This design was run with a modified .lib file in place of the original IHP SG13G2 PDK's. Gate delays, capacitances and power were changed (see the excerpt below), so these are not the results of the original IHP SG13G2. The PDK's .lef, .gds and wire RC files are unchanged.

[src/rtl/serial_slice_alu.sv]
// Bit-serial ALU: processes SLICE_W bits per clock, LSB slice first.
// Logic ops, ADD, SUB and signed SLT all pass through the same slice path;
// SUB/SLT invert B per slice and seed the carry with 1.
module serial_slice_alu #(
    parameter int WIDTH   = 32,
    parameter int SLICE_W = 4
) (
    input  logic             clk,
    input  logic             reset,
    input  logic             start,
    input  logic [WIDTH-1:0] a,
    input  logic [WIDTH-1:0] b,
    input  logic [2:0]       sel,
    output logic             busy,
    output logic             done,
    output logic [WIDTH-1:0] result,
    output logic             carryout,
    output logic             overflow,
    output logic             zero
);
    localparam int N     = WIDTH / SLICE_W;
    localparam int CNT_W = (N > 1) ? $clog2(N) : 1;
    localparam logic [CNT_W-1:0] LAST = CNT_W'(N - 1);

    localparam logic [2:0] OP_AND  = 3'd0;
    localparam logic [2:0] OP_NOR  = 3'd1;
    localparam logic [2:0] OP_OR   = 3'd2;
    localparam logic [2:0] OP_XOR  = 3'd3;
    localparam logic [2:0] OP_NAND = 3'd4;
    localparam logic [2:0] OP_ADD  = 3'd5;
    localparam logic [2:0] OP_SUB  = 3'd6;
    localparam logic [2:0] OP_SLT  = 3'd7;

    typedef enum logic [1:0] {IDLE, RUN, DONE} state_t;

    state_t             state;
    logic [CNT_W-1:0]   cnt;
    logic               carry;
    logic [WIDTH-1:0]   a_sh;
    logic [WIDTH-1:0]   b_sh;
    logic [WIDTH-1:0]   acc;
    logic [2:0]         op;

    logic [SLICE_W-1:0] a_s;
    logic [SLICE_W-1:0] b_s;
    logic [SLICE_W-1:0] b_eff;
    logic [SLICE_W-1:0] slice_res;
    logic [SLICE_W:0]   sum;
    logic [WIDTH-1:0]   acc_next;
    logic [WIDTH-1:0]   res_next;
    logic               is_sub;
    logic               arith;
    logic               c_msb_in;
    logic               ovf;
    logic               last;

    // Per-slice result: bitwise ops use the raw operands, arithmetic uses the adder.
    function automatic logic [SLICE_W-1:0] slice_op(input logic [2:0] o,
                                                    input logic [SLICE_W-1:0] x,
                                                    input logic [SLICE_W-1:0] y,
                                                    input logic [SLICE_W-1:0] s);
        case (o)
            OP_AND:  slice_op = x & y;
            OP_NOR:  slice_op = ~(x | y);
            OP_OR:   slice_op = x | y;
            OP_XOR:  slice_op = x ^ y;
            OP_NAND: slice_op = ~(x & y);
            default: slice_op = s;
        endcase
    endfunction

    // SLT collapses the full difference to a single signed less-than bit.
    function automatic logic [WIDTH-1:0] final_result(input logic [2:0] o,
                                                      input logic [WIDTH-1:0] raw,
                                                      input logic v);
        if (o == OP_SLT)
            final_result = {{(WIDTH-1){1'b0}}, raw[WIDTH-1] ^ v};
        else
            final_result = raw;
    endfunction

    // Slice adder, carry bookkeeping and next accumulator value.
    always_comb begin
        a_s       = a_sh[SLICE_W-1:0];
        b_s       = b_sh[SLICE_W-1:0];
        is_sub    = (op == OP_SUB) || (op == OP_SLT);
        arith     = (op == OP_ADD) || (op == OP_SUB);
        b_eff     = is_sub ? ~b_s : b_s;
        sum       = {1'b0, a_s} + {1'b0, b_eff} + {{SLICE_W{1'b0}}, carry};
        // Sum bit = a ^ b ^ carry_in, so the carry into the slice MSB falls out directly.
        c_msb_in  = sum[SLICE_W-1] ^ a_s[SLICE_W-1] ^ b_eff[SLICE_W-1];
        ovf       = sum[SLICE_W] ^ c_msb_in;
        slice_res = slice_op(op, a_s, b_s, sum[SLICE_W-1:0]);
        acc_next  = (acc >> SLICE_W) | (WIDTH'(slice_res) << (WIDTH - SLICE_W));
        res_next  = final_result(op, acc_next, ovf);
        last      = (cnt == LAST);
    end

    // Control FSM, slice counter, running carry and registered outputs.
    always_ff @(posedge clk or posedge reset) begin
        if (reset) begin
            state    <= IDLE;
            busy     <= 1'b0;
            done     <= 1'b0;
            cnt      <= '0;
            carry    <= 1'b0;
            result   <= '0;
            carryout <= 1'b0;
            overflow <= 1'b0;
            zero     <= 1'b1;
        end else begin
            case (state)
                IDLE: begin
                    done <= 1'b0;
                    if (start) begin
                        cnt   <= '0;
                        carry <= (sel == OP_SUB) || (sel == OP_SLT);
                        busy  <= 1'b1;
                        state <= RUN;
                    end
                end
                RUN: begin
                    carry <= sum[SLICE_W];
                    if (last) begin
                        cnt      <= '0;
                        state    <= DONE;
                        done     <= 1'b1;
                        result   <= res_next;
                        carryout <= arith & sum[SLICE_W];
                        overflow <= arith & ovf;
                        zero     <= (res_next == '0);
                    end else begin
                        cnt <= cnt + 1'b1;
                    end
                end
                DONE: begin
                    done  <= 1'b0;
                    busy  <= 1'b0;
                    state <= IDLE;
                end
                default: begin
                    busy  <= 1'b0;
                    done  <= 1'b0;
                    state <= IDLE;
                end
            endcase
        end
    end

    // Operand shift registers and accumulator; every slice is rewritten per op, so no reset.
    always_ff @(posedge clk) begin
        if (state == IDLE && start) begin
            a_sh <= a;
            b_sh <= b;
            op   <= sel;
        end else if (state == RUN) begin
            a_sh <= a_sh >> SLICE_W;
            b_sh <= b_sh >> SLICE_W;
            acc  <= acc_next;
        end
    end
endmodule

[config.mk]
export PLATFORM = ihp-sg13g2
export DESIGN_NAME = serial_slice_alu
export DESIGN_NICKNAME = d
export VERILOG_FILES = /design/src/rtl/serial_slice_alu.sv
export SDC_FILE = /design/constraint.sdc
export NUM_CORES = 1
export LEC_CHECK = 0
export BUFFER_PORTS_ARGS = -buffer_cell sg13g2_buf_2
export CAP_MARGIN = 40
export CORE_MARGIN = 22
export CORE_UTILIZATION = 30
export DETAILED_ROUTE_END_ITERATION = 12
export GPL_ROUTABILITY_DRIVEN = 0
export LIB_FILES = /design/modified/sg13g2_stdcell_typ_1p20V_25C.lib
export PLACE_DENSITY = 0.58
export SYNTH_ARGS = -nofsm -noshare
export SYNTH_HDL_FRONTEND = slang
export SYNTH_SLANG_ARGS = --single-unit
[constraint.sdc]
create_clock -name clk -period 2.7 [get_ports clk]
set_input_delay 0.135 -clock clk [delete_from_list [all_inputs] [get_ports clk]]
set_output_delay 0.135 -clock clk [all_outputs]
set_load 0.03 [all_outputs]
[ihp-sg13g2_excerpts/config.mk]
# Excerpt of ihp-sg13g2/config.mk
# A value set with ?= is a default, which the design's own settings replace.
export DONT_USE_CELLS += \
sg13g2_lgcp_1 \
sg13g2_sighold \
sg13g2_slgcp_1 \
sg13g2_dfrbp_2
export CORE_MARGIN ?= 17.5
export PLACE_DENSITY ?= 0.65
export MIN_ROUTING_LAYER    ?= Metal2
export MAX_ROUTING_LAYER    ?= Metal5
[ihp-sg13g2_excerpts/tech.lef]
# Excerpt of ihp-sg13g2/lef/sg13g2_tech.lef
LAYER Metal2
  TYPE ROUTING ;
  DIRECTION VERTICAL ;
  PITCH 0.48 ;
  WIDTH 0.20 ;
END Metal2
LAYER Metal3
  TYPE ROUTING ;
  DIRECTION HORIZONTAL ;
  PITCH 0.42 ;
  WIDTH 0.20 ;
END Metal3
LAYER Metal4
  TYPE ROUTING ;
  DIRECTION VERTICAL ;
  PITCH 0.48 ;
  WIDTH 0.20 ;
END Metal4
LAYER Metal5
  TYPE ROUTING ;
  DIRECTION HORIZONTAL ;
  PITCH 0.42 ;
  WIDTH 0.20 ;
END Metal5
# Excerpt of ihp-sg13g2/lef/sg13g2_stdcell.lef
SITE CoreSite
  CLASS CORE ;
  SIZE 0.48 BY 3.78 ;
END CoreSite
[ihp-sg13g2_excerpts/setRC.tcl]
# Excerpt of ihp-sg13g2/setRC.tcl
# kohm/um and pF/um, for estimates until the routed wires are extracted.
set_layer_rc -layer Metal2 -resistance 2.53519E-03 -capacitance 1.69121E-04
set_layer_rc -layer Metal3 -resistance 1.54329E-03 -capacitance 1.82832E-04
set_layer_rc -layer Metal4 -resistance 6.31424E-04 -capacitance 1.66454E-04
set_layer_rc -layer Metal5 -resistance 6.84051E-04 -capacitance 8.57431E-05
set_wire_rc -signal -resistance 2.07259E-03 -capacitance 1.73072E-04
set_wire_rc -clock -resistance 2.48603E-03 -capacitance 1.44812E-04
[ihp-sg13g2_excerpts/modified/cells.lib]
/* modified .lib (not the original values) */
/* Excerpt of the modified library that the flow read. Cells: for some kinds of gate, the type with
   the most total area after synthesis (run 1). Some cells of the worst setup path after layout (run
   1) are included. Delay tables are given for some arcs of that path, cut to the rows and columns
   near its slews and loads. The other tables are samples, cut to their first index points. Other
   cells, attributes and tables are omitted. */
/* /design/modified/sg13g2_stdcell_typ_1p20V_25C.lib (modified) */
library (sg13g2_stdcell_typ_1p20V_25C) {
  delay_model : table_lookup;
  capacitive_load_unit (1,pf);
  leakage_power_unit : "1pW";
  time_unit : "1ns";
  voltage_unit : "1V";
  nom_voltage : 1.2;
  power_lut_template (POWER_7x7ds1) {
    variable_1 : input_transition_time;
    variable_2 : total_output_net_capacitance;
  }
  lu_table_template (TIMING_DELAY_7x7ds1) {
    variable_1 : input_net_transition;
    variable_2 : total_output_net_capacitance;
  }
  power_lut_template (passive_POWER_7x1ds1) {
    variable_1 : input_transition_time;
  }
  cell (sg13g2_a21oi_2) {
    area : 14.5152;
    pin (Y) {
      direction : "output";
      function : "!((A1*A2)+B1)";
      timing () {
        related_pin : "A2";
        timing_sense : negative_unate;
        timing_type : combinational;
        cell_fall (TIMING_DELAY_7x7ds1) {
          index_1 ("0.0186, 0.0966");
          index_2 ("0.001, 0.0468, 0.078");
          values ( \
            "0.0647529, 0.219301, 0.321283", \
            "0.109234, 0.278746, 0.381538" \
          );
        }
      }
    }
    pin (A1) {
      direction : "input";
      capacitance : 0.0072663;
    }
    pin (A2) {
      direction : "input";
      capacitance : 0.00760035;
    }
    pin (B1) {
      direction : "input";
      capacitance : 0.00705014;
    }
  }
  cell (sg13g2_a22oi_1) {
    area : 10.8486;
    cell_leakage_power : 111.092;
    pin (Y) {
      direction : "output";
      function : "!((A1*A2)+(B1*B2))";
      internal_power () {
        related_pin : "B2";
        rise_power (POWER_7x7ds1) {
          index_1 ("0.0186, 0.0966");
          index_2 ("0.001, 0.0234, 0.039");
          values ( \
            "0.00411278, 0.00450114, 0.00448239", \
            "0.0036919, 0.00414176, 0.00423778" \
          );
        }
      }
    }
    pin (A1) {
      direction : "input";
      capacitance : 0.00387951;
    }
    pin (A2) {
      direction : "input";
      capacitance : 0.00386961;
    }
    pin (B1) {
      direction : "input";
      capacitance : 0.00379734;
    }
    pin (B2) {
      direction : "input";
      capacitance : 0.00376924;
    }
  }
  cell (sg13g2_and2_1) {
    area : 9.072;
    cell_leakage_power : 141.738;
    pin (X) {
      direction : "output";
      function : "(A*B)";
      timing () {
        related_pin : "A";
        timing_sense : positive_unate;
        timing_type : combinational;
        cell_rise (TIMING_DELAY_7x7ds1) {
          index_1 ("0.0186, 0.0966, 0.174");
          index_2 ("0.001, 0.0234, 0.039");
          values ( \
            "0.0702754, 0.143187, 0.189512", \
            "0.104396, 0.17834, 0.224584", \
            "0.126788, 0.201607, 0.248091" \
          );
        }
      }
    }
    pin (A) {
      direction : "input";
      capacitance : 0.00249171;
    }
    pin (B) {
      direction : "input";
      capacitance : 0.0024854;
    }
  }
  cell (sg13g2_buf_1) {
    area : 7.2576;
    cell_leakage_power : 145.618;
    pin (X) {
      direction : "output";
      function : "A";
    }
    pin (A) {
      direction : "input";
      capacitance : 0.00305558;
    }
  }
  cell (sg13g2_buf_2) {
    area : 9.072;
    pin (X) {
      direction : "output";
      function : "A";
      timing () {
        related_pin : "A";
        timing_sense : positive_unate;
        timing_type : combinational;
        cell_fall (TIMING_DELAY_7x7ds1) {
          index_1 ("0.0186, 0.0966");
          index_2 ("0.001, 0.0468");
          values ( \
            "0.0677629, 0.13605", \
            "0.108035, 0.177765" \
          );
        }
      }
    }
    pin (A) {
      direction : "input";
      capacitance : 0.003536;
    }
  }
  cell (sg13g2_dfrbpq_1) {
    area : 48.9888;
    cell_leakage_power : 331.835;
    pin (Q) {
      direction : "output";
      function : "IQ";
    }
    pin (CLK) {
      direction : "input";
      capacitance : 0.00337901;
      internal_power () {
        rise_power (passive_POWER_7x1ds1) {
          index_1 ("0.0186, 0.0966, 0.174");
          values ( \
            "0.00983165, 0.00948784, 0.00951134" \
          );
        }
      }
    }
    pin (D) {
      direction : "input";
      capacitance : 0.00173194;
    }
    pin (RESET_B) {
      direction : "input";
      capacitance : 0.00620573;
    }
    ff (IQ,IQN) {
      clear : "RESET_B'";
      clocked_on : "CLK";
      next_state : "D";
    }
  }
  cell (sg13g2_dfrbpq_2) {
    area : 50.8032;
    pin (Q) {
      direction : "output";
      function : "IQ";
      timing () {
        related_pin : "CLK";
        timing_sense : non_unate;
        timing_type : rising_edge;
        cell_fall (TIMING_DELAY_7x7ds1) {
          index_1 ("0.0186, 0.0966");
          index_2 ("0.001, 0.0468");
          values ( \
            "0.218503, 0.300211", \
            "0.267729, 0.349343" \
          );
        }
      }
    }
    pin (CLK) {
      direction : "input";
      capacitance : 0.00339045;
    }
    pin (D) {
      direction : "input";
      capacitance : 0.0017364;
    }
    pin (RESET_B) {
      direction : "input";
      capacitance : 0.00625948;
    }
    ff (IQ,IQN) {
      clear : "RESET_B'";
      clocked_on : "CLK";
      next_state : "D";
    }
  }
  cell (sg13g2_inv_1) {
    area : 5.4432;
    cell_leakage_power : 64.2633;
    pin (Y) {
      direction : "output";
      function : "!(A)";
      timing () {
        related_pin : "A";
        timing_sense : negative_unate;
        timing_type : combinational;
        cell_rise (TIMING_DELAY_7x7ds1) {
          index_1 ("0.0186, 0.0966");
          index_2 ("0.001, 0.0234");
          values ( \
            "0.0304358, 0.125647", \
            "0.0589534, 0.188521" \
          );
        }
      }
    }
    pin (A) {
      direction : "input";
      capacitance : 0.0042725;
    }
  }
  cell (sg13g2_mux2_1) {
    area : 18.144;
    cell_leakage_power : 330.094;
    pin (X) {
      direction : "output";
      function : "(!S*A0)+(S*A1)";
    }
    pin (A0) {
      direction : "input";
      capacitance : 0.00367033;
    }
    pin (A1) {
      direction : "input";
      capacitance : 0.00380769;
    }
    pin (S) {
      direction : "input";
      capacitance : 0.00666641;
    }
  }
  cell (sg13g2_mux2_2) {
    area : 19.9584;
    pin (X) {
      direction : "output";
      function : "(!S*A0)+(S*A1)";
      timing () {
        related_pin : "A1";
        timing_sense : positive_unate;
        timing_type : combinational;
        cell_fall (TIMING_DELAY_7x7ds1) {
          index_1 ("0.0186, 0.0966");
          index_2 ("0.001, 0.0468");
          values ( \
            "0.154568, 0.271405", \
            "0.198396, 0.315694" \
          );
        }
      }
    }
    pin (A0) {
      direction : "input";
      capacitance : 0.00365915;
    }
    pin (A1) {
      direction : "input";
      capacitance : 0.00379536;
    }
    pin (S) {
      direction : "input";
      capacitance : 0.00665568;
    }
  }
  cell (sg13g2_nand2_1) {
    area : 7.2576;
    cell_leakage_power : 83.683;
    pin (Y) {
      direction : "output";
      function : "!(A*B)";
      internal_power () {
        related_pin : "B";
        rise_power (POWER_7x7ds1) {
          index_1 ("0.0186, 0.0966, 0.174");
          index_2 ("0.001, 0.0234");
          values ( \
            "0.00184142, 0.0019807", \
            "0.00169741, 0.0018522", \
            "0.00180724, 0.00179398" \
          );
        }
      }
    }
    pin (A) {
      direction : "input";
      capacitance : 0.00378057;
    }
    pin (B) {
      direction : "input";
      capacitance : 0.00390134;
    }
  }
  cell (sg13g2_nand2b_1) {
    area : 9.072;
    pin (Y) {
      direction : "output";
      function : "!(!A_N*B)";
      timing () {
        related_pin : "A_N";
        timing_sense : positive_unate;
        timing_type : combinational;
        cell_fall (TIMING_DELAY_7x7ds1) {
          index_1 ("0.0186, 0.0966");
          index_2 ("0.001, 0.0234, 0.039");
          values ( \
            "0.0689153, 0.174555, 0.245042", \
            "0.104344, 0.210636, 0.281292" \
          );
        }
      }
    }
    pin (A_N) {
      direction : "input";
      capacitance : 0.00293726;
    }
    pin (B) {
      direction : "input";
      capacitance : 0.00396323;
    }
  }
  cell (sg13g2_nor2_1) {
    area : 7.2576;
    cell_leakage_power : 109.459;
    pin (Y) {
      direction : "output";
      function : "!(A+B)";
    }
    pin (A) {
      direction : "input";
      capacitance : 0.00389207;
    }
    pin (B) {
      direction : "input";
      capacitance : 0.0037364;
    }
  }
  cell (sg13g2_nor3_2) {
    area : 16.3296;
    pin (Y) {
      direction : "output";
      function : "!(A+B+C)";
      timing () {
        related_pin : "C";
        timing_sense : negative_unate;
        timing_type : combinational;
        cell_rise (TIMING_DELAY_7x7ds1) {
          index_1 ("0.0186, 0.0966, 0.174, 0.3294");
          index_2 ("0.001, 0.0468");
          values ( \
            "0.0837992, 0.458882", \
            "0.125845, 0.511939", \
            "0.151662, 0.567341", \
            "0.187132, 0.674782" \
          );
        }
      }
    }
    pin (A) {
      direction : "input";
      capacitance : 0.0073724;
    }
    pin (B) {
      direction : "input";
      capacitance : 0.0073623;
    }
    pin (C) {
      direction : "input";
      capacitance : 0.00713197;
    }
  }
  cell (sg13g2_o21ai_1) {
    area : 9.072;
    cell_leakage_power : 125.374;
    pin (Y) {
      direction : "output";
      function : "!((A1+A2)*B1)";
      timing () {
        related_pin : "A2";
        timing_sense : negative_unate;
        timing_type : combinational;
        cell_fall (TIMING_DELAY_7x7ds1) {
          index_1 ("0.0966, 0.174, 0.3294, 0.6408");
          index_2 ("0.001, 0.0234, 0.039");
          values ( \
            "0.0938484, 0.253111, 0.350635", \
            "0.112907, 0.296478, 0.398625", \
            "0.135453, 0.366314, 0.480759", \
            "0.158857, 0.471647, 0.612141" \
          );
        }
      }
    }
    pin (A1) {
      direction : "input";
      capacitance : 0.00461902;
    }
    pin (A2) {
      direction : "input";
      capacitance : 0.00457662;
    }
    pin (B1) {
      direction : "input";
      capacitance : 0.00439719;
    }
  }
  cell (sg13g2_or2_1) {
    area : 9.072;
    cell_leakage_power : 147.066;
    pin (X) {
      direction : "output";
      function : "(A+B)";
      timing () {
        related_pin : "A";
        timing_sense : positive_unate;
        timing_type : combinational;
        cell_rise (TIMING_DELAY_7x7ds1) {
          index_1 ("0.0186, 0.0966");
          index_2 ("0.001, 0.0234");
          values ( \
            "0.0603124, 0.130905", \
            "0.100078, 0.17123" \
          );
        }
      }
    }
    pin (A) {
      direction : "input";
      capacitance : 0.00283906;
    }
    pin (B) {
      direction : "input";
      capacitance : 0.00264169;
    }
  }
  cell (sg13g2_tiehi) {
    area : 7.2576;
    cell_leakage_power : 74.3246;
    pin (L_HI) {
      direction : "output";
      function : "1";
    }
  }
  cell (sg13g2_xnor2_1) {
    area : 14.5152;
    cell_leakage_power : 142.18;
    pin (Y) {
      direction : "output";
      function : "!(A^B)";
      timing () {
        related_pin : "A";
        timing_sense : non_unate;
        timing_type : combinational;
        cell_rise (TIMING_DELAY_7x7ds1) {
          index_1 ("0.0186, 0.0966, 0.174");
          index_2 ("0.001, 0.0234");
          values ( \
            "0.0728908, 0.249796", \
            "0.109797, 0.292901", \
            "0.132723, 0.330132" \
          );
        }
      }
    }
    pin (A) {
      direction : "input";
      capacitance : 0.00657749;
    }
    pin (B) {
      direction : "input";
      capacitance : 0.00595332;
    }
  }
}
(results with the modified .lib)
**After elaboration in Yosys (flattened, before gate mapping)**

Cells that the tools add are included.

- Multiplexer cells: 19
- Reduce and logical (&&, ||, !) cells: 14
- Add/subtract/negate cells: 3
- Bitwise gates (word level): 15
- Eq/ne operators: 13

Operators with widths:

| cell | number |
|---|---|
| $mux W32 | 5 |
| $logic_not A32 Y1 | 1 |
| $or A28 B32 Y32 | 1 |
| $eq A3 B3 Y1 const B | 7 |
| $pmux W4 S5 | 1 |
| $not A4 Y4 | 3 |
| $reduce_and A2 Y1 | 5 |
| $eq A3 B2 Y1 const B | 2 |
| $mux W3 | 2 |
| $pmux W3 S2 | 1 |
| $add A4 B4 Y5 | 1 |
| $add A5 B1 Y5 | 1 |
| $and A4 B4 Y4 | 1 |
| $mux W1 | 4 |
| $mux W2 | 2 |
| $mux W4 | 1 |
| $ne A2 B2 Y1 const B | 2 |
| $or A4 B4 Y4 | 1 |
| $pmux W1 S2 | 2 |
| $pmux W2 S2 | 1 |
| $reduce_bool A2 Y1 | 2 |
| $xor A1 B1 Y1 | 4 |
| $xor A4 B4 Y4 | 1 |
| $add A3 B1 Y3 const B | 1 |
| 8 further kinds | 12 |

- Output and inout port bits: 37
- Logic and storage cells: 77
- Input bits: 70
- Register bits: 142

**Logic depth before layout (Yosys ltp)**

Gate-level depths: netlist (run 1).

- Word-level depth: 11
- Gate-level depth with buffers: 11
- Mapped depth without buffers: 8

**Worst setup path after synthesis (run 1)**

Ideal clock, no wire load.

- Path kind: flip-flop to flip-flop
- From: reg op[2]
- To: reg zero
- Data arrival time: 2.289 ns
- Path slack: 0.205 ns
- Library setup time: 0.206 ns
- Data required time: 2.494 ns
- Buffers on the path: 3
- Clock period less this slack: 2.495 ns
- Cell stages (with the launch flop): 12
- Cells stage by stage: dfrbpq_1 -> buf_8 -> and2_2 -> buf_8 -> mux2_2 -> o21ai_1 -> nand3_1 -> nand3_1 -> buf_4 -> mux2_1 -> nor4_2 -> a22oi_1

- Cells in the longest elaborated chain, start to end: 11
- Elaborated cells between the ends (all ways): 19
- Those cells by class: 2 x add/sub; 6 x eq/ne; 3 x mux; 5 x bitwise; 3 x reduce/logical

Ends and longest elaborated chain:

| what | RTL line | RTL |
|---|---|---|
| from (decl) | 42 | `logic [2:0] op;` |
| from (signal assigned) | 155 | `op <= sel;` |
| $eq A3 B3 Y1 (on tied branches) | 86, 76 |  |
| $logic_or A1 B1 Y1 | 86 | `is_sub = (op == OP_SUB) \|\| (op == OP_SLT);` |
| $mux W4 | 88 | `b_eff = is_sub ? ~b_s : b_s;` |
| $add A4 B4 Y5 | 89 | `sum = {1'b0, a_s} + {1'b0, b_eff} + {{SLICE_W{1'b0}}, carry};` |
| $add A5 B1 Y5 | 89 |  |
| $xor A1 B1 Y1 (2 in series) | 91 | `c_msb_in = sum[SLICE_W-1] ^ a_s[SLICE_W-1] ^ b_eff[SLICE_W-1];` |
| $xor A1 B1 Y1 | 92 | `ovf = sum[SLICE_W] ^ c_msb_in;` |
| $xor A1 B1 Y1 | 77 | `final_result = {{(WIDTH-1){1'b0}}, raw[WIDTH-1] ^ v};` |
| $mux W32 * | 76 | `if (o == OP_SLT)` |
| $logic_not A32 Y1 * | 131 | `zero <= (res_next == '0);` |
| to (signal assigned) | 131 |  |
| to (decl) | 19 | `output logic zero` |

Mark *: on every way between the ends. The rest lies on a longest branch, timed or not.
A chain may end at the register's enable or synchronous reset.

**Worst setup path after layout (run 1)**

- From: reg a_sh[0]
- To: reg zero

- Cells in the longest elaborated chain, start to end: 8
- Elaborated cells between the ends (all ways): 15
- Those cells by class: 2 x add/sub; 2 x mux; 10 x bitwise; 1 x reduce/logical

Ends and longest elaborated chain:

| what | RTL line | RTL |
|---|---|---|
| from (decl) | 39 | `logic [WIDTH-1:0] a_sh;` |
| from (signal assigned) | 157 | `a_sh <= a_sh >> SLICE_W;` |
| $add A4 B4 Y5 | 89 |  |
| $add A5 B1 Y5 | 89 |  |
| $xor A1 B1 Y1 (2 in series) | 91 |  |
| $xor A1 B1 Y1 | 92 |  |
| $xor A1 B1 Y1 | 77 |  |
| $mux W32 * | 76 |  |
| $logic_not A32 Y1 * | 131 |  |

Marked as above.

**Cells and area after synthesis (run 1), for the excerpt's cell types**

Cells by type:

| cell | number | area (µm²) |
|---|---|---|
| dfrbpq_1 | 138 | 6760.5 |
| nand2_1 | 162 | 1175.7 |
| a22oi_1 | 66 | 716.0 |
| o21ai_1 | 65 | 589.7 |
| mux2_1 | 32 | 580.6 |
| buf_1 | 52 | 377.4 |
| inv_1 | 43 | 234.1 |
| nor2_1 | 20 | 145.2 |
| nand2b_1 | 13 | 117.9 |
| and2_1 | 10 | 90.7 |
| xnor2_1 | 5 | 72.6 |
| or2_1 | 5 | 45.4 |
| mux2_2 | 2 | 39.9 |
| nor3_2 | 2 | 32.7 |
| a21oi_2 | 2 | 29.0 |
| buf_2 | 2 | 18.1 |
| tiehi | 1 | 7.3 |
| other types (19) | 134 | 1467.8 |
| all cells | 754 | 12500.5 |

**Cell delays on the worst setup path of the routed design (run 1)**

With extracted wires. A load is pins plus wire; the timer also models wire resistance, so a delay can differ from the table's value at that load.

- Path kind: flip-flop to flip-flop
- Clock arrival at the launching flip-flop: 0.4656 ns

Arcs:

| cell | arc | edge in and out | wire delay to the input (ns) | input transition (ns) | fanout | output load (pF) | arc delay (ns) |
|---|---|---|---|---|---|---|---|
| dfrbpq_2 | CLK -> Q | rise -> fall | 0.0000 | 0.0288 | 8 | 0.0355 | 0.2861 |
| buf_2 | A -> X | fall -> fall | 0.0005 | 0.0877 | 7 | 0.0342 | 0.1536 |
| nand2b_1 | A_N -> Y | fall -> fall | 0.0004 | 0.0724 | 1 | 0.0049 | 0.1117 |
| mux2_2 | A1 -> X | fall -> fall | 0.0000 | 0.0476 | 2 | 0.0126 | 0.2003 |
| a21oi_2 | A2 -> Y | fall -> rise | 0.0001 | 0.0652 | 3 | 0.0172 | 0.1849 |
| buf_2 | A -> X | rise -> rise | 0.0002 | 0.1648 | 3 | 0.0207 | 0.1621 |
| a21oi_2 | A2 -> Y | rise -> fall | 0.0001 | 0.0624 | 4 | 0.0203 | 0.1583 |
| nor3_2 | C -> Y | fall -> rise | 0.0002 | 0.1607 | 2 | 0.0120 | 0.2454 |
| o21ai_1 | A2 -> Y | rise -> fall | 0.0002 | 0.2254 | 1 | 0.0091 | 0.1919 |
| nor4_2 | A -> Y | fall -> rise | 0.0001 | 0.1272 | 2 | 0.0152 | 0.4145 |
| a22oi_1 | B2 -> Y | rise -> fall | 0.0003 | 0.3518 | 1 | 0.0025 | 0.1699 |

- Data arrival time: 2.7465 ns
- Data required time: 2.9611 ns
- Path slack: 0.2146 ns

(results with the modified .lib)
==> results of run 1 <==
==> logic make-up (layout without fill, tap and decap cells) <==
logic type	after synthesis	in the layout
DFF	138	138
buffers and inverters	103	375
muxes	34	34
and+or+nand+nor	303	303
other	1	95
AOI/OAI and AO/OA	165	165
xor gates and xnor gates	10	10
==> cell usage after synthesis, drive strengths merged, types with 13 or more instances <==
| library cell | instances |
|---|---|
| nand2b | 13 |
| a22oi | 66 |
| nand2 | 162 |
| mux2 | 34 |
| nor2 | 21 |
| o21ai | 65 |
| dfrbpq | 138 |
| inv | 43 |
| buf | 60 |
| a21oi | 16 |
| a21o | 13 |
| nand3 | 45 |
==> cell usage in the layout, fill, tap and decap left out, types with 10 or more instances in the layout <==
cell type / count
nand2_1: 162
dfrbpq_1: 136
buf_2: 124
tiehi: 95
buf_1: 92
a22oi_1: 66
dlygate4sd3_1: 66
o21ai_1: 65
nand3_1: 45
inv_1: 43
buf_8: 34
mux2_1: 32
nor2_1: 19
buf_16: 16
nand2b_1: 13
a21oi_1: 13
a21o_1: 12
and2_1: 10
nand4_1: 10
==> layout make-up <==
cell class	count	area (um2)
clock buffers	59	1590
inverters	43	234
repair buffers	273	2800
flip-flops and latches	138	6760
fillers	2468	23800
tie cells	95	689
multi-input cells	512	5020
==> worst reg2reg max path, delay by kind of cell, from the launching register on <==
kind            cells  stage delay [ns]
mux                 1             0.20
compound gates      4             0.71
simple gates        3             0.77
flops               1             0.29
buf+inv             2             0.31
==> per-stage QoR <==
step           cell area [um2]  worst slack (ns)
5_1_grt                  17100            0.0166
3_5_place_dp             14400            0.0158
4_1_cts                  17000            0.0433
2_1_floorplan            13200             0.205
3_3_place_gp             14400             0.109
6_report                 17100             0.215
==> metal layers <==
| layer | part of all wire | GRT usage | wire length, um |
|---|---|---|---|
| Metal5 | 0 | 0 | 0 |
| Metal4 | 0.017 | 0.000782 | 473 |
| Metal3 | 0.48 | 0.103 | 13100 |
| Metal2 | 0.50 | 0.138 | 13800 |
==> flip-flops by register name (all words and copies together) (netlist names), 2 cells and up <==
register  count
a_sh         32
acc          28
b_sh         32
cnt           3
op            3
result       32
state         2
==> power by group <==
group	internal, mW	switching (mW)	total [mW]
Clock	2.72	0.891	3.62
Combinational	1.57	2.06	3.63
Sequential	3.61	0.493	4.10
Total	7.90	3.44	11.3
==> worst max path at each step <==
| stage | end | slack [ns] | depth (start not counted) |
|---|---|---|---|
| CTS | zero | 0.04 | 10 |
| finish | zero | 0.21 | 10 |
| global route | zero | 0.02 | 9 |
| floorplan | zero | 0.20 | 11 |
| global placement | zero | 0.11 | 10 |
| detailed placement | zero | 0.02 | 10 |
==> what timing repair did <==
action | 4_1_cts | 5_1_grt
hold buffers | 66 | 0
setup endpoints to repair | 0 | 5
resized for setup | 0 | 9
endpoints found under the hold margin | 66 | 0
setup buffers | 0 | 6
==> impl_metrics.csv, run 1 <==
group,metric,value,unit
status,status,"finished, violations left",
status,violations,"fanout limit",
synthesis,synth_comb_area_leader,"simple AND/OR/NAND/NOR gates",
worst_setup_path,cp_cell_sequence,"buf_2 -> nand2b_1 -> mux2_2 -> a21oi_2 -> buf_2 -> a21oi_2 -> nor3_2 -> o21ai_1 -> nor4_2 -> a22oi_1",
floorplan,core_area,40900,um2
global_routing,overflow,0,
layout,fin_util,0.419,
worst_setup_path,cp_max_fo,8,
synthesis,yosys-top-cells-area,"dfrbpq_1, nand2_1, a22oi_1",
detailed_routing,routed_wl,27400,um
layout,nets,1182,
synthesis,yosysWarnings,1,
synthesis,synth_xor_area_frac,0.0116,
sta,fmax,402,MHz
floorplan,floorplan.die.width,248,um
synthesis,synth_top_cell_by_area,"dfrbpq_1",
worst_setup_path,rrSetupSlack,0.21,ns
sta,min_period_over_period,0.921,
detailed_routing,drt-initial-drc-count,226,
detailed_routing,wl_per_cell,24.4,um
global_routing,grt_usage,0.0596,
detailed_routing,ant_nets,0,
synthesis,synth_seq_cells,138,
sta,fanout_violations,1,
layout,drive_above_1_share,0.170,
synthesis,synth.avg_cell_area,16.6,um2
place,hpwl,20800,um
layout,syn_to_final_growth,36.8,%
sta,slew_violations,0,
sta,skew,0.0130,ns
floorplan,rows,53,
synthesis,synth-main-ff-cell,"dfrbpq_1",
clock_network,clock-root-buffer,"buf_8",
global_routing,grt_max_degree,17,
worst_setup_path,worstSetupStartpoint,"a_sh[0]",
worst_hold_path,holdPathStages,3,
power,p_per_area,663,nW/um2
worst_setup_path,path_class,"flip-flop to flip-flop",
synthesis,synthMuxAreaShare,0.0496,
clock_network,cts_tree,"built",
sta,grt_setup_unrepaired,"no",
synthesis,ys_seq_area_frac,0.541,
global_routing,grt_pass1_vias,6568,
synthesis,synth-compound-area-share,0.136,
worst_setup_path,cp_slowest_cell,"nor4_2",
detailed_routing,dr.pass1.iters,4,
job,maxCapViolations,0,
worst_setup_path,reg2reg_to,"zero",
synthesis,netlist.area_leader.share,0.541,
clock_network,path_clk_slew,0.03,ns
synthesis,syn_inst,754,
worst_setup_path,timing.critical_path.to_type,"flip-flop",
sta,worst_slew_pin_slew,0.669,ns
worst_setup_path,critPathRequiredTime,2.96,ns
sta,whs,0.0248,ns
worst_hold_path,holdPathEnd,"a_sh[3]",
floorplan,start_util,0.306,
place,dp.cells,989,
sta,final.setup.tns,0,ns
sta,setup_viol,0,
power,p_leak,2000,nW
clock_network,cts_buffers,49,
layout,antenna_cells,0,
power,vdd_drop_max,11400,uV
detailed_routing,vias,6244,
sta,period_minus_slack,2.49,ns
detailed_routing,vias_per_cell,5.58,
worst_setup_path,r2r-start,"a_sh[0]",
layout,finalNonFillerCells,1120,
floorplan,ios,107,
floorplan,die_area,61600,um2
worst_setup_path,critPathTopFamily,"simple AND/OR/NAND/NOR gates",
worst_setup_path,cp_num_buf_inv,2,
clock_network,htreeDepth,5,
floorplan,n_tap_cell,0,
worst_setup_path,reg2reg_depth,10,
global_routing,antenna_found_initial,0,
synthesis,syn_area,12500,um2
clock_network,cts_sinks,138,
worst_setup_path,arrival,2.75,ns
clock_network,clk_latency,0.47,ns
worst_hold_path,hp-class,"primary input to flip-flop",
global_routing,grt_pass1_wl,42800,um
worst_hold_path,min-delay-start,"a[3]",
power,power,11.3,mW
detailed_routing,drc,0,
sta,finalHoldViolations,0,
place,io_buffers,106,
synthesis,synthSimpleGateAreaFrac,0.202,
sta,slew_headroom,0.733,
worst_setup_path,start_kind,"flip-flop",
clock_network,cts_max_path_buffers,3,
worst_setup_path,critPathMaxStageDelay,0.41,ns
floorplan,die_y,248,um
synthesis,synth.distinct_cells,36,
(Power assumes the default switching activity.)
==> inputs of run 2 (changes only) <==
--- a/config.mk
+++ b/config.mk
@@ -12,7 +12,7 @@
 export DETAILED_ROUTE_END_ITERATION = 12
 export GPL_ROUTABILITY_DRIVEN = 0
 export LIB_FILES = /design/modified/sg13g2_stdcell_typ_1p20V_25C.lib
-export PLACE_DENSITY = 0.58
+export PLACE_DENSITY = 0.59
 export SYNTH_ARGS = -nofsm -noshare
 export SYNTH_HDL_FRONTEND = slang
 export SYNTH_SLANG_ARGS = --single-unit
==> constraint.sdc (replaced) <==
create_clock -name clk -period 2.15 [get_ports clk]
set_input_delay 0.1075 -clock clk [delete_from_list [all_inputs] [get_ports clk]]
set_output_delay 0.1075 -clock clk [all_outputs]
set_load 0.03 [all_outputs]
(results with the modified .lib)
==> impl_metrics.csv, run 2 (synthesized netlist as in run 1, its figures left out) <==
group,metric,value,unit
power,vdd_drop_max,13400,uV
sta,finalHoldViolations,0,
global_routing,grt_pass1_wl,45100,um
clock_network,cts_max_path_buffers,3,
floorplan,die_y,248,um
job,maxCapViolations,0,
worst_setup_path,critPathTopFamily,"simple AND/OR/NAND/NOR gates",
worst_setup_path,cp_cell_sequence,"and2_2 -> mux2_1 -> buf_1 -> a21oi_2 -> buf_1 -> a21o_2 -> nand3_1 -> mux2_1 -> nor4_2 -> a22oi_1",
detailed_routing,top_layer,"Metal5",
worst_setup_path,cp_max_fo,4,
power,comb_power_share,0.373,
sta,setup_viol,9,
sta,slew_headroom,0.819,
detailed_routing,wl_per_cell,23.4,um
power,power_frac_seq,0.328,
worst_setup_path,cp_slowest_cell,"nor4_2",
sta,period_minus_slack,2.40,ns
layout,final_cell_mix,"buf_1, nand2_1, buf_2, dfrbpq_1, tiehi",
layout,syn_to_final_growth,44.5,%
clock_network,cts_tree,"built",
detailed_routing,routed_wl,28600,um
sta,min_period_over_period,1.11,
power,pwr-share-clk,0.299,
floorplan,die_area,61600,um2
sta,grt_setup_unrepaired,"yes",
floorplan,ios,107,
sta,fanout_violations,1,
power,p_sw,4.58,mW
layout,final_cell_area,18100,um2
power,p_per_area,843,nW/um2
worst_setup_path,path_class,"flip-flop to flip-flop",
detailed_routing,wl_metal3,13400,um
sta,fmax,417,MHz
global_routing,grt_pass1_vias,7075,
floorplan,floorplan.die.width,248,um
detailed_routing,vias_per_cell,5.34,
worst_setup_path,critPathMaxStageDelay,0.38,ns
sta,worst_slew_pin_slew,0.453,ns
place,place_ws,-0.380,ns
sta,skew,0.00981,ns
clock_network,cts_sinks,138,
worst_setup_path,cp_num_buf_inv,2,
global_routing,overflow,0,
global_routing,grt_usage,0.0624,
sta,worst_slack,-0.247,ns
worst_setup_path,start_kind,"flip-flop",
clock_network,clock-root-buffer,"buf_8",
detailed_routing,wl_metal4,454,um
layout,drive_above_1_share,0.191,
worst_setup_path,arrival,2.65,ns
power,p_leak,1930,nW
global_routing,antenna_found_initial,0,
layout,fin_util,0.442,
floorplan,core_area,40900,um2
worst_setup_path,critPathRequiredTime,2.40,ns
worst_setup_path,rrSetupSlack,-0.25,ns
floorplan,n_tap_cell,0,
clock_network,clk_latency,0.48,ns
floorplan,start_util,0.306,
clock_network,path_clk_slew,0.03,ns
place,placed_area,15000,um2
layout,finalNonFillerCells,1224,
status,status,"finished, violations left",
detailed_routing,ant_nets,0,
place,io_buffers,106,
status,violations,"fanout limit, setup timing",
power,switching_share,0.300,
layout,antenna_cells,0,
place,dp.cells,1078,
worst_setup_path,timing.critical_path.to_type,"flip-flop",
worst_hold_path,hp-class,"primary input to flip-flop",
detailed_routing,dr.pass1.iters,4,
detailed_routing,vias,6537,
layout,reg.largest.list,"a_sh x32, b_sh x32, result x32",
layout,final_common_cell,"buf_1",
detailed_routing,drt-initial-drc-count,225,
detailed_routing,drc,0,
floorplan,rows,53,
clock_network,cts_buffers,49,
sta,slew_violations,0,
power,p_int,10.7,mW
place,hpwl,21300,um
global_routing,grt_max_degree,17,
detailed_routing,wirelength_metal2,14800,um
sta,whs,0.279,ns
layout,nets,1286,
clock_network,htreeDepth,5,
-- run 2: repair_timing --
item | 4_1_cts | 5_1_grt
cloned | 0 | 0
setup buffers | 15 | 8
setup endpoints to repair | 13 | 13
endpoints found under the hold margin | 67 | 0
pin swaps | 29 | 27
hold buffers | 67 | 0
resized for setup | 23 | 18
-- run 2: final cells by class --
type / count / area (um2)
Multi-Input combinational cell: 512 / 5080
Inverter: 43 / 236
Clock buffer: 59 / 1590
Sequential cell: 138 / 6770
Tie cell: 95 / 689
Fill cell: 2478 / 22800
Timing Repair Buffer: 377 / 3700
-- run 2: power by group through the flow --
| stage | registers, mW | logic [mW] | clock network (mW) |
|---|---|---|---|
| 6_report | 5.00 | 5.68 | 4.55 |
| 5_1_grt | 5.10 | 6.21 | 4.74 |
| 4_1_cts | 5.01 | 5.53 | 4.60 |
| 3_5_place_dp | 5.03 | 5.11 | 0 |
| 3_3_place_gp | 5.01 | 5.08 | 0 |
| 2_1_floorplan | 5.19 | 3.10 | 0 |
-- run 2: path summary, 6_finish.rpt --
check,depth (start not counted),end,from
min in group asynchronous,3,result[16],reset
max,10,zero,op[1]
min reg2reg,2,a_sh[12],a_sh[12]
max in group asynchronous,3,cnt[2],reset
max reg2reg,10,zero,op[1]
min,4,b_sh[29],b[29]
-- run 2: worst reg2reg max path, delay by kind of cell (launching register included) --
family	cells	stage delay, ns
AO/OA/AOI/OAI	3	0.54
buffers and inverters	2	0.24
flip-flops	1	0.24
multiplexers	2	0.48
AND/OR/NAND/NOR	3	0.69
-- run 2: per-layer routing --
metal / up-vias / GRT usage
Metal4: 2 / 0.000356
Metal3: 92 / 0.106
Metal2: 2898 / 0.147
Metal1: 3545 / -
Metal5: - / 0
-- run 2: stage by stage --
step	power, mW	TNS [ns]
after floorplan	8.29	-0.871
after global placement	10.1	-1.81
after detailed placement	10.1	-2.16
after CTS	15.1	-1.21
after global routing	16.0	-3.26
final	15.2	-1.45
==> inputs of run 3 (changes only) <==
--- a/config.mk
+++ b/config.mk
@@ -7,7 +7,7 @@
 export LEC_CHECK = 0
 export BUFFER_PORTS_ARGS = -buffer_cell sg13g2_buf_2
 export CAP_MARGIN = 40
-export CORE_MARGIN = 22
+export CORE_MARGIN = 25
 export CORE_UTILIZATION = 30
 export DETAILED_ROUTE_END_ITERATION = 12
 export GPL_ROUTABILITY_DRIVEN = 0
(results with the modified .lib)
==> impl_metrics.csv, run 3 (synthesized netlist as in run 1, its figures left out) <==
group,metric,value,unit
status,status,"finished, violations left",
status,violations,"fanout limit, setup timing",
detailed_routing,ant_nets,0,
clock_network,cts_max_path_buffers,3,
layout,nets,1297,
worst_hold_path,hp-class,"primary input to flip-flop",
sta,slew_violations,0,
global_routing,overflow,0,
layout,final_cell_mix,"buf_1, nand2_1, buf_2, dfrbpq_1, tiehi",
layout,fillers,2489,
sta,fanout_violations,1,
detailed_routing,wl_per_cell,23.6,um
layout,antenna_cells,0,
sta,finalHoldViolations,0,
layout,reg.largest.list,"a_sh x32, b_sh x32, result x32",
worst_setup_path,timing.critical_path.to_type,"flip-flop",
clock_network,cts_buffers,49,
global_routing,antenna_found_initial,0,
detailed_routing,drt-initial-drc-count,286,
sta,setup_viol,10,
power,power,15.2,mW
layout,final_common_cell,"buf_1",
floorplan,die_y,254,um
detailed_routing,drc,0,
worst_setup_path,start_kind,"flip-flop",
job,maxCapViolations,0,
sta,slew_headroom,0.844,
floorplan,floorplan.die.width,254,um
power,p_per_area,841,nW/um2
floorplan,core_area,40800,um2
clock_network,cts_sinks,138,
floorplan,die_area,64600,um2
layout,syn_to_final_growth,44.9,%
global_routing,grt_max_degree,17,
detailed_routing,vias,6595,
global_routing,grt_usage,0.0607,
sta,worst_slew_pin_slew,0.390,ns
power,p_leak,1900,nW
layout,drive_above_1_share,0.190,
worst_setup_path,arrival,2.68,ns
clock_network,clk_latency,0.48,ns
global_routing,grt_pass1_vias,7101,
sta,min_period_over_period,1.12,
clock_network,clock-root-buffer,"buf_8",
place,io_buffers,106,
clock_network,cts_tree,"built",
floorplan,rows,53,
worst_setup_path,cp_max_fo,5,
sta,skew,0.0104,ns
worst_setup_path,path_class,"flip-flop to flip-flop",
clock_network,htreeDepth,5,
clock_network,path_clk_slew,0.03,ns
worst_setup_path,critPathRequiredTime,2.43,ns
floorplan,start_util,0.307,
global_routing,grt_pass1_wl,46200,um
detailed_routing,dr.pass1.iters,4,
layout,finalNonFillerCells,1236,
power,vdd_drop_max,34600,uV
sta,fmax,416,MHz
sta,period_minus_slack,2.40,ns
place,dp.cells,1093,
detailed_routing,routed_wl,29200,um
place,hpwl,22000,um
worst_setup_path,reg2reg_depth,11,
floorplan,n_tap_cell,0,
detailed_routing,vias_per_cell,5.34,
floorplan,ios,107,
worst_setup_path,rrSetupSlack,-0.25,ns
sta,grt_setup_unrepaired,"yes",
sta,worst_slack,-0.252,ns
worst_hold_path,holdPathStages,3,
==> run 3: cell count changes in the layout (fill, tap and decap cells not counted), moves of 2 or more <==
cell / delta
buf_2: +8
buf_4: -2
nor2_1: +3
buf_1: +8
nor2_2: -3
==> run 3: power breakdown <==
| part | internal [mW] | switching (mW) |
|---|---|---|
| registers | 4.53 | 0.475 |
| logic | 2.67 | 2.99 |
| clock network | 3.43 | 1.14 |
==> run 3: area by class of cell <==
class                      count  area [um2]  share of cell area
tie                           95         689              0.0381
sequential                   138        6770               0.373
timing repair buffer         388        3750               0.207
multi-input combinational    512        5070               0.280
clock buffer                  60        1600              0.0884
inverter                      43         236              0.0130
==> run 3: per-stage QoR <==
step	hold slack (ns)	cell area, um2	worst slack [ns]	setup TNS [ns]	util
after floorplan	0.249	13200	-0.232	-0.871	-
after global placement	0.327	15200	-0.294	-1.82	0.372
after detailed placement	0.328	15200	-0.314	-2.21	0.372
after CTS	0.0489	18000	-0.218	-1.31	0.442
after global routing	0.0153	18100	-0.447	-3.40	0.444
final	0.0622	18100	-0.252	-1.47	0.444
==> run 3: worst paths after layout <==
check,from,end
worst max-delay path,a_sh[0],zero
worst min-delay path,a[2],a_sh[2]
worst max register to register,a_sh[0],zero
worst min register to register,a_sh[25],a_sh[25]
max in group asynchronous,reset,busy
min in group asynchronous,reset,result[16]
==> run 3: critical path, stage by stage (launching register included) <==
cell and delay, ns:
dfrbpq_1 0.25, buf_2 0.15, and2_1 0.13, mux2_1 0.16
buf_2 0.11, a21oi_2 0.08, buf_1 0.13, nor3_2 0.30
or4_1 0.19, nand4_1 0.18, nor4_2 0.35, a22oi_1 0.17
==> run 3: per-layer routing <==
layer   global-route usage  routed length [um]
Metal4            0.000667                 488
Metal3               0.102               13500
Metal2               0.144               15200
Metal5                   0                   0
==> run 3: repair_timing <==
item / in CTS / in global routing
resized for setup: 13 / 17
hold buffers: 66 / 0
hold endpoints to repair: 66 / 0
setup endpoints to repair: 11 / 13
setup buffers: 12 / 7
pin swaps: 19 / 19
